File: config.mk
export PLATFORM = ihp-sg13g2
export DESIGN_NAME = morse_keyer
export DESIGN_NICKNAME = d
export VERILOG_FILES = /design/src/rtl/morse_keyer.sv
export SDC_FILE = /design/constraint.sdc
export NUM_CORES = 1
export LEC_CHECK = 0
export ABC_AREA = 1
export BUFFER_PORTS_ARGS = -buffer_cell sg13g2_buf_2
export CAP_MARGIN = 40
export CORE_MARGIN = 24
export CORE_UTILIZATION = 30
export DETAILED_ROUTE_END_ITERATION = 12
export PLACE_DENSITY = 0.44
export SLEW_MARGIN = 5
export SYNTH_ARGS = -nofsm -noshare
export SYNTH_HDL_FRONTEND = slang
export SYNTH_SLANG_ARGS = --single-unit
File: constraint.sdc
create_clock -name clk -period 1.77 [get_ports clk]
set_input_delay 0.177 -clock clk [delete_from_list [all_inputs] [get_ports clk]]
set_output_delay 0.177 -clock clk [all_outputs]
set_load 0.005 [all_outputs]
File: src/rtl/morse_keyer.sv
// -----------------------------------------------------------------------------
// morse_keyer
//
// Purpose:
//   Plays one Morse character per handshake on a single on/off key line.
//   Timing uses Morse units: a dot is 1 unit and a dash is 3 units. Elements
//   are separated by 1 unit and characters by 3 units. A length of 0 is a word
//   space. It adds 4 units to the 3-unit letter gap that has already been sent.
//   Elements are played MSB-first from the low morse_l bits of morse_in.
//
// Parameters:
//   CLKS_PER_UNIT    clock cycles per Morse unit (>= 2)
//   CNT_W            width of the unit-timing counter (2**CNT_W > CLKS_PER_UNIT)
//   TONE_HALF_PERIOD sidetone half period in cycles (sidetone build only)
//
// Ports:
//   clk        system clock
//   rst        synchronous reset, active-high
//   morse_in   element pattern, 1 = dash, 0 = dot; bit 7 is ignored
//   morse_l    element count 0..7; 0 = word space
//   in_valid   morse_in/morse_l are valid
//   in_ready   keyer can accept a character (idle and not in reset)
//   key_out    registered key line, 1 = carrier/LED on
//   busy       character in progress
//   tone_out   square-wave sidetone while keyed (sidetone build only)
//   char_done  one-cycle pulse on the last cycle of a character's trailing gap
//
// Build option:
//   MORSE_KEYER_SIDETONE_EN  adds TONE_HALF_PERIOD and the tone_out sidetone.
// -----------------------------------------------------------------------------
module morse_keyer #(
`ifdef MORSE_KEYER_SIDETONE_EN
  parameter int TONE_HALF_PERIOD = 33750,
`endif
  parameter int CLKS_PER_UNIT = 1620000,
  parameter int CNT_W         = 21
) (
  input  logic       clk,
  input  logic       rst,
  input  logic [7:0] morse_in,
  input  logic [2:0] morse_l,
  input  logic       in_valid,
  output logic       in_ready,
  output logic       key_out,
  output logic       busy,
`ifdef MORSE_KEYER_SIDETONE_EN
  output logic       tone_out,
`endif
  output logic       char_done
);

  typedef enum logic [1:0] {IDLE, MARK, SPACE, GAP} state_t;

  localparam logic [CNT_W-1:0] RELOAD = CNT_W'(CLKS_PER_UNIT - 1);

  state_t           state_q, state_d;
  logic [CNT_W-1:0] cnt_q, cnt_d;     // cycles left in the current unit
  logic [2:0]       unit_q, unit_d;   // units left in the current element/gap
  logic [2:0]       idx_q, idx_d;     // index of the element being played
  logic [2:0]       len_q, len_d;
  logic [6:0]       pat_q, pat_d;
  logic             key_q;

  logic       unit_end, elem_end, take;
  logic [2:0] first_sel, next_sel;
  logic       first_dash, next_dash;
  logic       unused_bit7;

  assign unused_bit7 = morse_in[7];

  assign unit_end = (cnt_q == '0);
  assign elem_end = unit_end && (unit_q == 3'd1);
  assign take     = in_valid && in_ready;

  // Element k is bit len-1-k. At capture, element 0 comes straight from the
  // inputs. While in SPACE, idx_q already points at the upcoming element.
  assign first_sel  = morse_l - 3'd1;
  assign first_dash = morse_in[first_sel];
  assign next_sel   = len_q - 3'd1 - idx_q;
  assign next_dash  = pat_q[next_sel];

  // State and datapath register.
  always_ff @(posedge clk) begin
    // NOTE: sequential state uses non-blocking assignments only. This makes
    // every register update from the values that were present before the edge.
    if (rst) begin
      // NOTE: the captured pattern and length are cleared as well. They are
      // only read after a new capture, but clearing them keeps the whole
      // state known after reset.
      state_q <= IDLE;
      cnt_q   <= '0;
      unit_q  <= '0;
      idx_q   <= '0;
      len_q   <= '0;
      pat_q   <= '0;
      key_q   <= 1'b0;
    end else begin
      state_q <= state_d;
      cnt_q   <= cnt_d;
      unit_q  <= unit_d;
      idx_q   <= idx_d;
      len_q   <= len_d;
      pat_q   <= pat_d;
      key_q   <= (state_d == MARK);
    end
  end

  // Next-state logic.
  always_comb begin
    // NOTE: every signal gets a default first, so no path leaves one unassigned
    // and no latch is inferred.
    state_d = state_q;
    cnt_d   = cnt_q;
    unit_d  = unit_q;
    idx_d   = idx_q;
    len_d   = len_q;
    pat_d   = pat_q;

    // All timed states share the unit/cycle countdown.
    if (state_q != IDLE) begin
      cnt_d = unit_end ? RELOAD : cnt_q - CNT_W'(1);
      if (unit_end && (unit_q != 3'd1)) unit_d = unit_q - 3'd1;
    end

    case (state_q)
      IDLE: begin
        if (take) begin
          len_d = morse_l;
          pat_d = morse_in[6:0];
          idx_d = '0;
          cnt_d = RELOAD;
          if (morse_l != 3'd0) begin
            state_d = MARK;
            unit_d  = first_dash ? 3'd3 : 3'd1;
          end else begin
            state_d = GAP;
            unit_d  = 3'd4;
          end
        end
      end
      MARK: begin
        if (elem_end) begin
          if (idx_q != len_q - 3'd1) begin
            state_d = SPACE;
            unit_d  = 3'd1;
            idx_d   = idx_q + 3'd1;
          end else begin
            state_d = GAP;
            unit_d  = 3'd3;
          end
        end
      end
      SPACE: begin
        if (elem_end) begin
          state_d = MARK;
          unit_d  = next_dash ? 3'd3 : 3'd1;
        end
      end
      GAP: begin
        if (elem_end) begin
          state_d = IDLE;
          cnt_d   = '0;
          unit_d  = '0;
          idx_d   = '0;
        end
      end
      default: state_d = IDLE;
    endcase
  end

  // Outputs.
  always_comb begin
    in_ready  = (state_q == IDLE) && !rst;
    busy      = (state_q != IDLE);
    char_done = (state_q == GAP) && elem_end;
    key_out   = key_q;
  end

`ifdef MORSE_KEYER_SIDETONE_EN
  localparam int TONE_W = $clog2(TONE_HALF_PERIOD + 1);

  logic [TONE_W-1:0] tone_cnt_q;
  logic              tone_q;

  // The divider runs only while the key is on. It restarts from zero on each
  // mark, so every mark begins with the same tone phase.
  always_ff @(posedge clk) begin
    if (rst || !key_q) begin
      tone_cnt_q <= '0;
      tone_q     <= 1'b0;
    end else if (tone_cnt_q == TONE_W'(TONE_HALF_PERIOD - 1)) begin
      tone_cnt_q <= '0;
      tone_q     <= ~tone_q;
    end else begin
      tone_cnt_q <= tone_cnt_q + TONE_W'(1);
    end
  end

  // Gated with key_q so the tone is low on the first cycle after a mark ends.
  assign tone_out = tone_q && key_q;
`endif

endmodule

; After elaboration in Yosys (flattened, before gate mapping)
; Cells that the tools add are included.
[totals]
wordCells = 71
input_bits = 14
regBits = 40
[classes]
n_addsub = 6
n_mux = 32
order_cmp = 2
n_reduce_logical = 13
n_eq_ne = 11
[ops]
columns = operator, count
row1 = $mux W21, 4
row2 = $pmux W21 S2, 1
row3 = $mux W3, 11
row4 = $logic_not A21 Y1, 1
row5 = $sub A21 B1 Y21 const B, 1
row6 = $mux W2, 8
row7 = $pmux W3 S4, 1
row8 = $pmux W3 S3, 1
row9 = $sub A3 B1 Y3 const B, 3
row10 = $lt A3 B4 Y1 const B, 2
row11 = $ne A2 B2 Y1 const B, 4
row12 = $pmux W2 S4, 1
row13 = $bmux W1 S3, 2
row14 = $reduce_bool A3 Y1, 2
row15 = $logic_and A1 B1 Y1, 5
row16 = $reduce_and A5 Y1, 1
row17 = $eq A2 B1 Y1 const B, 2
row18 = $eq A2 B2 Y1 const B, 2
row19 = $add A3 B1 Y3 const B, 1
row20 = $eq A3 B1 Y1 const B, 1
row21 = $mux W1, 3
row22 = $ne A3 B1 Y1 const B, 1
row23 = $ne A3 B3 Y1, 1
row24 = $sub A3 B3 Y3, 1
row25 = 4 further kinds, 4

; Logic depth before layout (Yosys ltp)
; Gate-level depths: netlist (run 1).
[depth]
ltp_word = 7
mapped_depth = 14

; Worst setup path before layout (run 1)
; Ideal clock, no wire load.
[synth_timing]
path_type = register -> register
startpoint = register state_q[1]
endpoint = register unit_q[0]
setup_slack_ps = 527
required_ps = 1651
path_stages_with_launch = 13
arrival_time_ps = 1125
path_cell_list = dfrbpq_1 -> nor2_2 -> inv_4 -> nor2_2 -> and2_1 -> buf_4 -> nand2b_1 -> nor3_2 -> inv_1 -> a21oi_1 -> nand2_1 -> a21oi_1 -> nor2_1
[synth_lines]
columns = element, line_no
row1 = from (decl), 56  ; state_t state_q, state_d;
row2 = from (signal assigned), 98  ; state_q <= state_d;
row3 = $reduce_bool A2 Y1 (*), -
row4 = named net busy, 45  ; output logic busy,
row5 = $mux W3 (*), 120  ; if (state_q != IDLE) begin
row6 = $mux W3 (on tied branches), -
row7 = $pmux W3 S4 (*), 125  ; case (state_q)
row8 = to (signal assigned), 100  ; unit_q <= unit_d;
row9 = to (decl), 58  ; logic [2:0] unit_q, unit_d;
; Mark *: on every way through the listed nets, which the timed path passes. The rest lies on a longest branch.
; A chain may end at the register's enable or synchronous reset.

; Worst setup path after layout (run 1)
[layout_timing]
startpoint = register cnt_q[11]
endpoint = output port char_done
[layout_between]
elab_chain_len = 3
[layout_lines]
columns = element, line_no
row1 = from (decl), 57  ; logic [CNT_W-1:0] cnt_q, cnt_d;
row2 = from (signal assigned), 99  ; cnt_q <= cnt_d;
row3 = $logic_not A21 Y1, 71  ; assign unit_end = (cnt_q == '0);
row4 = $logic_and A1 B1 Y1, 72  ; assign elem_end = unit_end && (unit_q == 3'd1);
row5 = $logic_and A1 B1 Y1, 175  ; char_done = (state_q == GAP) && elem_end;
row6 = to (decl), 49  ; output logic char_done
; No other way between the ends.

==> out/results.tsv, run 1 <==
stage	metric	value	unit
drt	wire length on Metal2	3850	µm
power	LEAKAGE	541	nW
timing	Final Skew	7.00	ps
timing	RSZ-0062 raised after global routing	false	
timing	max-fanout violation count	0	
global_route	global-route wire length before repair	12800	µm
floorplan	I/O pin total	18	
clock_tree	insertion delay to the later sink of the worst-skew pair	230	ps
floorplan	core footprint	13500	µm²
timing	Worst-Margin Slew	366	ps
critical_path	Startpoint Class	register	
drt	drt wl/cell	20.2	µm
layout	most frequent cells in the layout	nand2_1, inv_1, dfrbpq_1, tiehi, a21oi_1	
placement	Placement Setup Slack	227	ps
critical_path	Worst Path Arrival	1430	ps
timing	total negative setup slack	0	ps
yosys	Yosys warning count	1	
timing	relative slew slack	85.4	%
clock_tree	CTS clk-pin slew, worst paths	50	ps
floorplan	num rows	30	
global_route	GR Util All Layers	4.07	%
drt	Post-DRT Antenna Nets	0	
clock_tree	Max clock buf depth	2	
clock_tree	cts hold-fix bufs	0	
global_route	pin count of the biggest net entering global routing	9	
layout	Syn-to-layout area delta	15.4	%
yosys	top-area cell type share of the netlist area	45.8	%
clock_tree	CTS sink count	40	
critical_path	crit path capture type	primary output	
yosys	Seq/Total Area, Yosys	45.8	%
timing	final setup fails	0	
drt	Vias/cell	5.27	
timing	period utilization	90.8	%
timing	Setup WS post-layout	163	ps
drt	Iter 0 DRT Violations	95	
hold_path	Min-Delay Path Class	in -> reg	
drt	DR WL Metal4	63	µm
placement	total placed instance area	4770	µm²
clock_tree	H-tree levels	3	
yosys	top post-synthesis cells by area	dfrbpq_1, nand2_1, a21oi_1	
power	Int Pwr	1.60	mW
placement	placed cell count	383	
clock_tree	CTS tree	built	
yosys	Post-Syn Area per Cell	13.4	µm²
floorplan	Initial Util	31.7	%
timing	final hold violation count	0	
power	Flop pwr share	65.6	%
power	switching pwr	0.432	mW
layout	non-filler cells, final	397	
power	power share of the clock group	19.7	%
layout	n_diodes	0	
drt	DRC Markers	0	
yosys	Mapped Area	4280	µm²
global_route	antenna violations before repair	0	
floorplan	DIE AREA	28000	µm²
drt	vias	2091	
placement	GPL Wtd Cong	0.468	
layout	nets	413	
global_route	number of global-route vias before repair	2199	
timing	Slew Limit Fails	0	
floorplan	tap cells	0	
layout	share of layout cells above drive strength 1	10.3	%
critical_path	CP required	1590	ps
layout	commonest non-fill, non-tap cell in the layout	nand2_1	
timing	minimum clock period after layout	1610	ps
yosys	cell taking the most area after synthesis	dfrbpq_1	
yosys	Yosys reg bits	40	
floorplan	Die Wd	167	µm
power	Pwr Total	2.04	mW
placement	DP HPWL	6280	µm
yosys	Syn Inst Count	319	
critical_path	CP max FO	3	
layout	Post-Layout Inst Area	4940	µm²
drt	DR WL Metal3	4100	µm
clock_tree	Root Buffer	buf_4	
critical_path	critical path type	reg -> out	
drt	drt first pass iters	4	
global_route	GRT overflow	0	
power	Sw Ratio	21.2	%
clock_tree	CTS Buf Count	9	
floorplan	Die Y	167	µm
layout	Layout Utilization	36.6	%
power	PD cells	412	nW/µm²
job	# Max-Cap Violations	0	
drt	DRT Wirelength	8020	µm
timing	fmax	622	MHz
power	Max IR drop VDD	0.00359	V
status	status	finished clean	
timing	hold_ws	127	ps
power	Comb power frac	14.7	%
yosys	synth unique cells	25	
placement	port buffer count	16	
critical path, stage by stage (launching register included):
cell,delay [ps]
dfrbpq_1,200
nor2_1,90
nand2_1,90
nor2_1,100
nand3_1,150
nor2_2,120
nand2_2,60
inv_1,40
nand3_1,120
buf_2,120
inv_1,40
buf_2,80
flip-flops by register name, indices dropped and copies added, names as in the netlist:
name / flops
key_out: 1
pat_q: 7
state_q: 2
unit_q: 3
cnt_q: 21
idx_q: 3
len_q: 3
area by class of cell:
type / instances / area [µm²]
Fill cell: 922 / 8560
Multi-Input combinational cell: 224 / 1990
Tie cell: 40 / 290
Clock buffer: 9 / 131
Sequential cell: 40 / 1960
Inverter: 47 / 265
Timing Repair Buffer: 37 / 301
what timing repair did:
action / 4_1_cts / 5_1_grt
hold endpoints to repair: 0 / 0
pin swaps: 1 / 2
gates resized for setup: 0 / 2
setup buffers: 1 / 4
endpoints found under the setup margin: 1 / 1
Yosys cell counts, drive strengths merged:
cell / number
buf: 7
tiehi: 1
o21ai: 27
nor3: 12
nand2: 62
dfrbpq: 40
nand3: 21
nand2b: 4
nor2b: 4
a21o: 1
nand3b: 3
and2: 3
a21oi: 36
xnor2: 11
a22oi: 1
inv: 47
xor2: 2
nor2: 35
nor4: 2
path summary, 6_finish.rpt:
| path | start | to | slack [ps] | cells past startpoint |
|---|---|---|---|---|
| setup / recovery | cnt_q[11] | char_done | 160 | 11 |
| hold / removal | morse_in[6] | pat_q[6] | 130 | 3 |
| setup reg to reg | state_q[1] | idx_q[2] | 310 | 10 |
| hold reg to reg | pat_q[6] | pat_q[6] | 300 | 2 |
power groups by stage:
| stage | combinational [mW] | clock, mW | sequential (mW) |
|---|---|---|---|
| 2_1_floorplan | 0.220 | 0 | 1.34 |
| 3_3_place_gp | 0.298 | 0 | 1.35 |
| 3_5_place_dp | 0.298 | 0 | 1.35 |
| 4_1_cts | 0.301 | 0.420 | 1.34 |
| 5_1_grt | 0.345 | 0.456 | 1.34 |
| 6_report | 0.300 | 0.401 | 1.34 |
per-layer routing:
| metal | share of wire, % | GRT usage [%] | up-vias |
|---|---|---|---|
| Metal2 | 48 | 8.78 | 911 |
| Metal5 | 0 | 0 | - |
| Metal3 | 51 | 7.60 | 8 |
| Metal4 | 0.79 | 0 | 0 |
| Metal1 | - | - | 1172 |
kinds of logic (layout without fill, tap and decap cells):
| kind of cell | count (synthesis) | in the layout | share of synthesized area, % |
|---|---|---|---|
| and+or+nand+nor | 146 | 146 | 28.2 |
| DFF | 40 | 40 | 45.8 |
| xor gates and xnor gates | 13 | 13 | 4.41 |
| buffers and inverters | 54 | 93 | 7.55 |
| AOI/OAI and AO/OA | 65 | 65 | 13.9 |
| other | 1 | 40 | 0.170 |
No activity file was read; power rests on OpenSTA's default activity.
==> inputs of run 2 (changes only) <==
--- a/config.mk
+++ b/config.mk
@@ -5,10 +5,8 @@
 export SDC_FILE = /design/constraint.sdc
 export NUM_CORES = 1
 export LEC_CHECK = 0
-export ABC_AREA = 1
 export BUFFER_PORTS_ARGS = -buffer_cell sg13g2_buf_2
 export CAP_MARGIN = 40
-export CORE_MARGIN = 24
 export CORE_UTILIZATION = 30
 export DETAILED_ROUTE_END_ITERATION = 12
 export PLACE_DENSITY = 0.44
==> out/results.tsv, run 2 <==
stage	metric	value	unit
status	status	finished clean	
layout	n_diodes	0	
global_route	global-route wire length before repair	13400	µm
clock_tree	CTS clk-pin slew, worst paths	40	ps
power	PD cells	404	nW/µm²
layout	non-filler cells, final	376	
timing	Final Skew	5.32	ps
clock_tree	insertion delay to the later sink of the worst-skew pair	230	ps
global_route	number of global-route vias before repair	2215	
yosys	Seq/Total Area, Yosys	43.8	%
yosys	top-area cell type share of the netlist area	43.8	%
timing	relative slew slack	83.8	%
layout	share of layout cells above drive strength 1	8.78	%
floorplan	DIE AREA	24700	µm²
placement	GPL Wtd Cong	0.444	
timing	minimum clock period after layout	1590	ps
layout	Most flops, register	cnt_q	
clock_tree	H-tree levels	3	
critical_path	Reg2Reg Setup Slack	250	ps
critical_path	worst r2r dst	idx_q[1]	
floorplan	core footprint	14200	µm²
floorplan	tap cells	0	
timing	total negative setup slack	0	ps
critical_path	crit-path max cell delay	210	ps
placement	placed cell count	366	
clock_tree	CTS tree	built	
drt	Iter 0 DRT Violations	92	
layout	Largest regs	cnt_q x21, pat_q x7	
drt	Vias/cell	5.69	
timing	final hold violation count	0	
clock_tree	CTS sink count	40	
clock_tree	Max clock buf depth	2	
yosys	Syn Inst Count	301	
yosys	synth unique cells	32	
layout	Fill cells	970	
critical_path	stages on the worst setup path	6	
drt	DR WL Metal4	28	µm
yosys	cell taking the most area after synthesis	dfrbpq_1	
yosys	Yosys warning count	1	
global_route	antenna violations before repair	0	
critical_path	Top delay family on crit path	simple AND/OR/NAND/NOR gates	
drt	Post-DRT Antenna Nets	0	
layout	most frequent cells in the layout	dfrbpq_1, tiehi, a21oi_1	
job	# Max-Cap Violations	0	
timing	max-fanout violation count	0	
floorplan	I/O pin total	18	
global_route	GR Util All Layers	4.86	%
yosys	Mapped Area	4480	µm²
drt	wire length on Metal2	4880	µm
timing	Slew Limit Fails	0	
layout	max FFs per register	21	
timing	final setup fails	0	
timing	fmax	628	MHz
hold_path	Min-Delay Path Class	in -> reg	
floorplan	num rows	31	
layout	Post-Layout Inst Area	5120	µm²
floorplan	Die Wd	157	µm
critical_path	worst-path cell chain	nor4_2 > nand3_1 > buf_1 > nor2_1 > and4_1 > buf_2	
critical_path	CP max FO	4	
placement	port buffer count	16	
critical_path	Worst Path Arrival	1420	ps
placement	total placed instance area	4980	µm²
critical_path	Startpoint Class	register	
drt	DR WL Metal3	3480	µm
hold_path	hold path cells	3	
critical_path	critical path type	reg -> out	
yosys	count leader, synth	dfrbpq_1	
layout	nets	392	
drt	drt first pass iters	4	
critical_path	Worst path slowest cell	dfrbpq_1	
yosys	top post-synthesis cells by area	dfrbpq_1, a21oi_1, nand2_1	
critical_path	CP Capture Point	char_done	
critical_path	critical path startpoint	cnt_q[4]	
timing	Worst-Margin Slew	405	ps
global_route	pin count of the biggest net entering global routing	9	
yosys	Post-synth top cells	dfrbpq_1, a21oi_1, nand2_1, nor2_1, o21ai_1	
yosys	Post-Syn Area per Cell	14.9	µm²
placement	DP HPWL	6650	µm
layout	Syn-to-layout area delta	14.3	%
drt	DRC Markers	0	
layout	Layout Utilization	36.0	%
critical_path	crit path capture type	primary output	
clock_tree	Root Buffer	buf_4	
yosys	Primary FF master, synth	dfrbpq_1	
power	LEAKAGE	575	nW
critical_path	CP required	1590	ps
floorplan	Die Y	157	µm
yosys	Yosys reg bits	40	
clock_tree	Post-CTS Resized	0	
drt	drt wl/cell	22.3	µm
timing	RSZ-0062 raised after global routing	false	
floorplan	Initial Util	31.5	%
timing	period utilization	90.0	%
clock_tree	CTS Buf Count	9	
drt	DRT Wirelength	8390	µm
global_route	GRT overflow	0	
power	Max IR drop VDD	0.00343	V
critical_path	R2R cell count	8	
critical_path	Reg-to-Reg Start	cnt_q[10]	
critical_path	Buf/Inv on CP	2	
drt	vias	2141	
-- run 2: cell types whose count changed after synthesis, moves of 7 or more --
| cell | previous run | this run |
|---|---|---|
| nand2_1 | 58 | 37 |
| buf_1 | 6 | 15 |
| nand4_1 | 0 | 7 |
| inv_1 | 44 | 14 |
| nor2b_1 | 4 | 15 |
| o21ai_1 | 27 | 17 |
| nand3_1 | 21 | 8 |
-- run 2: how the worst min path moves through the flow --
| stage | start | endpoint | slack, ps |
|---|---|---|---|
| 3_5_place_dp | pat_q[1] | pat_q[1] | 310 |
| 2_1_floorplan | pat_q[0] | pat_q[0] | 280 |
| 3_3_place_gp | pat_q[1] | pat_q[1] | 300 |
| 6_report | morse_in[1] | pat_q[1] | 130 |
| 4_1_cts | morse_in[1] | pat_q[1] | 110 |
| 5_1_grt | morse_in[1] | pat_q[1] | 110 |
-- run 2: layer usage --
layer,track usage [%],up-vias,part of all wire (%)
Metal1,-,1196,-
Metal2,12.5,939,58
Metal3,7.47,6,41
Metal4,0,0,0.33
Metal5,0,-,0
-- run 2: stage by stage --
| step | total power [mW] | setup WS (ps) | hold slack (ps) |
|---|---|---|---|
| finish | 2.07 | 177 | 127 |
| global route | 2.18 | 1.21 | 111 |
| CTS | 2.09 | 68.5 | 113 |
| detailed placement | 1.68 | 248 | 306 |
| global placement | 1.68 | 254 | 299 |
| floorplan | 1.59 | 315 | 278 |
-- run 2: cells by family (layout without fill, tap and decap cells) --
group / after synthesis / in the layout / synth area share [%]
compound gates: 69 / 69 / 15.0
xor+xnor: 14 / 14 / 4.54
buf+inv: 29 / 65 / 4.13
flops: 40 / 40 / 43.8
mux: 6 / 6 / 3.32
other cells: 1 / 40 / 0.162
simple gates: 142 / 142 / 29.1
-- run 2: repair_timing --
item | 4_1_cts | 5_1_grt
hold buffers | 0 | 0
setup endpoints to repair | 0 | 1
setup buffers | 0 | 1
-- run 2: power by group --
group,internal (mW),total (mW),switching (mW)
registers,1.31,1.35,0.0411
clock network,0.187,0.402,0.215
logic,0.139,0.313,0.175
total,1.64,2.07,0.430
-- run 2: worst min-delay path: cells and delay by family --
kind | cells | cell delay (ps)
AND/OR/NAND/NOR | 1 | 30
AO/OA/AOI/OAI | 1 | 50
buffers and inverters | 1 | 60
-- run 2: area by class of cell --
type | count | area (µm²) | share of cell area (%)
Inverter | 14 | 76.2 | 1.49
Tie cell | 40 | 290 | 5.67
Multi-Input combinational cell | 231 | 2320 | 45.4
Sequential cell | 40 | 1960 | 38.3
Timing Repair Buffer | 42 | 336 | 6.56
Clock buffer | 9 | 131 | 2.55
==> inputs of run 3 (changes only) <==
--- a/config.mk
+++ b/config.mk
@@ -7,6 +7,7 @@
 export LEC_CHECK = 0
 export BUFFER_PORTS_ARGS = -buffer_cell sg13g2_buf_2
 export CAP_MARGIN = 40
+export CORE_ASPECT_RATIO = 2
 export CORE_UTILIZATION = 30
 export DETAILED_ROUTE_END_ITERATION = 12
 export PLACE_DENSITY = 0.44
==> out/results.tsv, run 3 (same netlist as run 2, synthesis figures left out) <==
stage	metric	value	unit
status	status	finished clean	
layout	Fill cells	996	
critical_path	stages on the worst setup path	6	
timing	Setup WS post-layout	189	ps
clock_tree	CTS clk-pin slew, worst paths	30	ps
critical_path	CP max FO	5	
timing	RSZ-0062 raised after global routing	false	
floorplan	tap cells	0	
critical_path	Startpoint Class	register	
layout	Layout Utilization	35.6	%
critical_path	R2R cell count	8	
hold_path	hold path endpoint	idx_q[2]	
floorplan	num rows	45	
layout	share of layout cells above drive strength 1	8.80	%
placement	Placement Setup Slack	242	ps
timing	hold_ws	170	ps
clock_tree	Max clock buf depth	2	
clock_tree	H-tree levels	3	
critical_path	Reg2Reg Setup Slack	220	ps
floorplan	DIE AREA	25200	µm²
critical_path	worst r2r dst	idx_q[1]	
critical_path	critical path type	reg -> out	
layout	Post-Layout Inst Area	5210	µm²
layout	Multi-input gate area	2320	µm²
job	# Max-Cap Violations	0	
hold_path	HP Start	rst	
drt	Iter 0 DRT Violations	156	
timing	Final Skew	2.23	ps
timing	period utilization	89.3	%
clock_tree	CTS tree	built	
clock_tree	CTS Buf Count	9	
timing	max-fanout violation count	0	
critical_path	worst-path cell chain	nor4_2 > nand4_1 > buf_1 > nor2_1 > and4_1 > buf_2	
drt	DRT Wirelength	9470	µm
critical_path	CP required	1590	ps
timing	final hold violation count	0	
clock_tree	Post-CTS Resized	0	
floorplan	Die Wd	121	µm
drt	Vias/cell	5.87	
floorplan	I/O pin total	18	
timing	Worst-Margin Slew	290	ps
floorplan	Die Y	208	µm
placement	placed cell count	365	
drt	wire length on Metal2	6210	µm
power	Max IR drop VDD	0.0104	V
power	LEAKAGE	598	nW
global_route	antenna violations before repair	0	
power	PD cells	442	nW/µm²
global_route	pin count of the biggest net entering global routing	9	
hold_path	Min-Delay Path Class	in -> reg	
drt	drt wl/cell	25.3	µm
global_route	global-route wire length before repair	14700	µm
critical_path	Buf/Inv on CP	2	
layout	Largest regs	cnt_q x21, pat_q x7	
drt	DRC Markers	0	
drt	drt first pass iters	4	
layout	max FFs per register	21	
clock_tree	insertion delay to the later sink of the worst-skew pair	180	ps
drt	Post-DRT Antenna Nets	0	
global_route	GR Util All Layers	5.50	%
critical_path	Worst Path Arrival	1400	ps
timing	relative slew slack	88.4	%
clock_tree	cts hold-fix bufs	0	
timing	Slew Limit Fails	0	
placement	DP HPWL	7620	µm
critical_path	crit path capture type	primary output	
drt	DR WL Metal3	3060	µm
timing	fmax	632	MHz
drt	vias	2203	
drt	DR WL Metal4	175	µm
floorplan	core footprint	14600	µm²
layout	nets	391	
placement	GPL Wtd Cong	0.454	
critical_path	Worst path slowest cell	nor4_2	
timing	total negative setup slack	0	ps
placement	port buffer count	16	
global_route	number of global-route vias before repair	2199	
floorplan	Initial Util	30.6	%
critical_path	crit-path max cell delay	240	ps
critical_path	Reg-to-Reg Start	cnt_q[10]	
layout	Most flops, register	cnt_q	
layout	non-filler cells, final	375	
critical_path	Top delay family on crit path	simple AND/OR/NAND/NOR gates	
placement	total placed instance area	4990	µm²
layout	FF/Latch Area	1960	µm²
layout	n_diodes	0	
clock_tree	CTS sink count	40	
hold_path	hold path cells	2	
timing	final setup fails	0	
timing	minimum clock period after layout	1580	ps
clock_tree	Root Buffer	buf_8	
power	Pwr Total	2.30	mW
layout	most frequent cells in the layout	dfrbpq_1, tiehi, a21oi_1	
global_route	GRT overflow	0	
layout	Syn-to-layout area delta	16.3	%
==> run 3: cell types whose count changed in the layout (fill, tap and decap cells not counted), sizes merged <==
| cell | change |
|---|---|
| buf | -1 |
==> run 3: worst max-delay path by stage <==
stage	start	end	slack (ps)
finish	cnt_q[10]	char_done	190
global route	cnt_q[10]	char_done	60
CTS	cnt_q[10]	char_done	110
detailed placement	cnt_q[2]	idx_q[2]	240
global placement	cnt_q[10]	idx_q[1]	250
floorplan	cnt_q[10]	idx_q[2]	310
==> run 3: report_power, final <==
group	total, mW	switching, mW	internal (mW)
Clock	0.617	0.244	0.373
Sequential	1.36	0.0440	1.31
Combinational	0.323	0.185	0.137
==> run 3: what timing repair did <==
| action | CTS | global route |
|---|---|---|
| setup buffers | 0 | 1 |
| endpoints found under the hold margin | 0 | 0 |
| setup endpoints to repair | 0 | 1 |
==> run 3: area by class of cell <==
type / count / share of cell area [%]
multi-input cells: 231 / 44.6
flip-flops and latches: 40 / 37.6
repair buffers: 41 / 6.59
tie cells: 40 / 5.58
clock buffers: 9 / 4.08
inverters: 14 / 1.46
==> run 3: metal layers <==
metal,up-vias,share of wire (%),global-route usage [%]
Metal5,-,0.29,0
Metal4,2,1.8,0
Metal1,1187,-,-
Metal3,33,32,6.41
Metal2,981,66,16.6
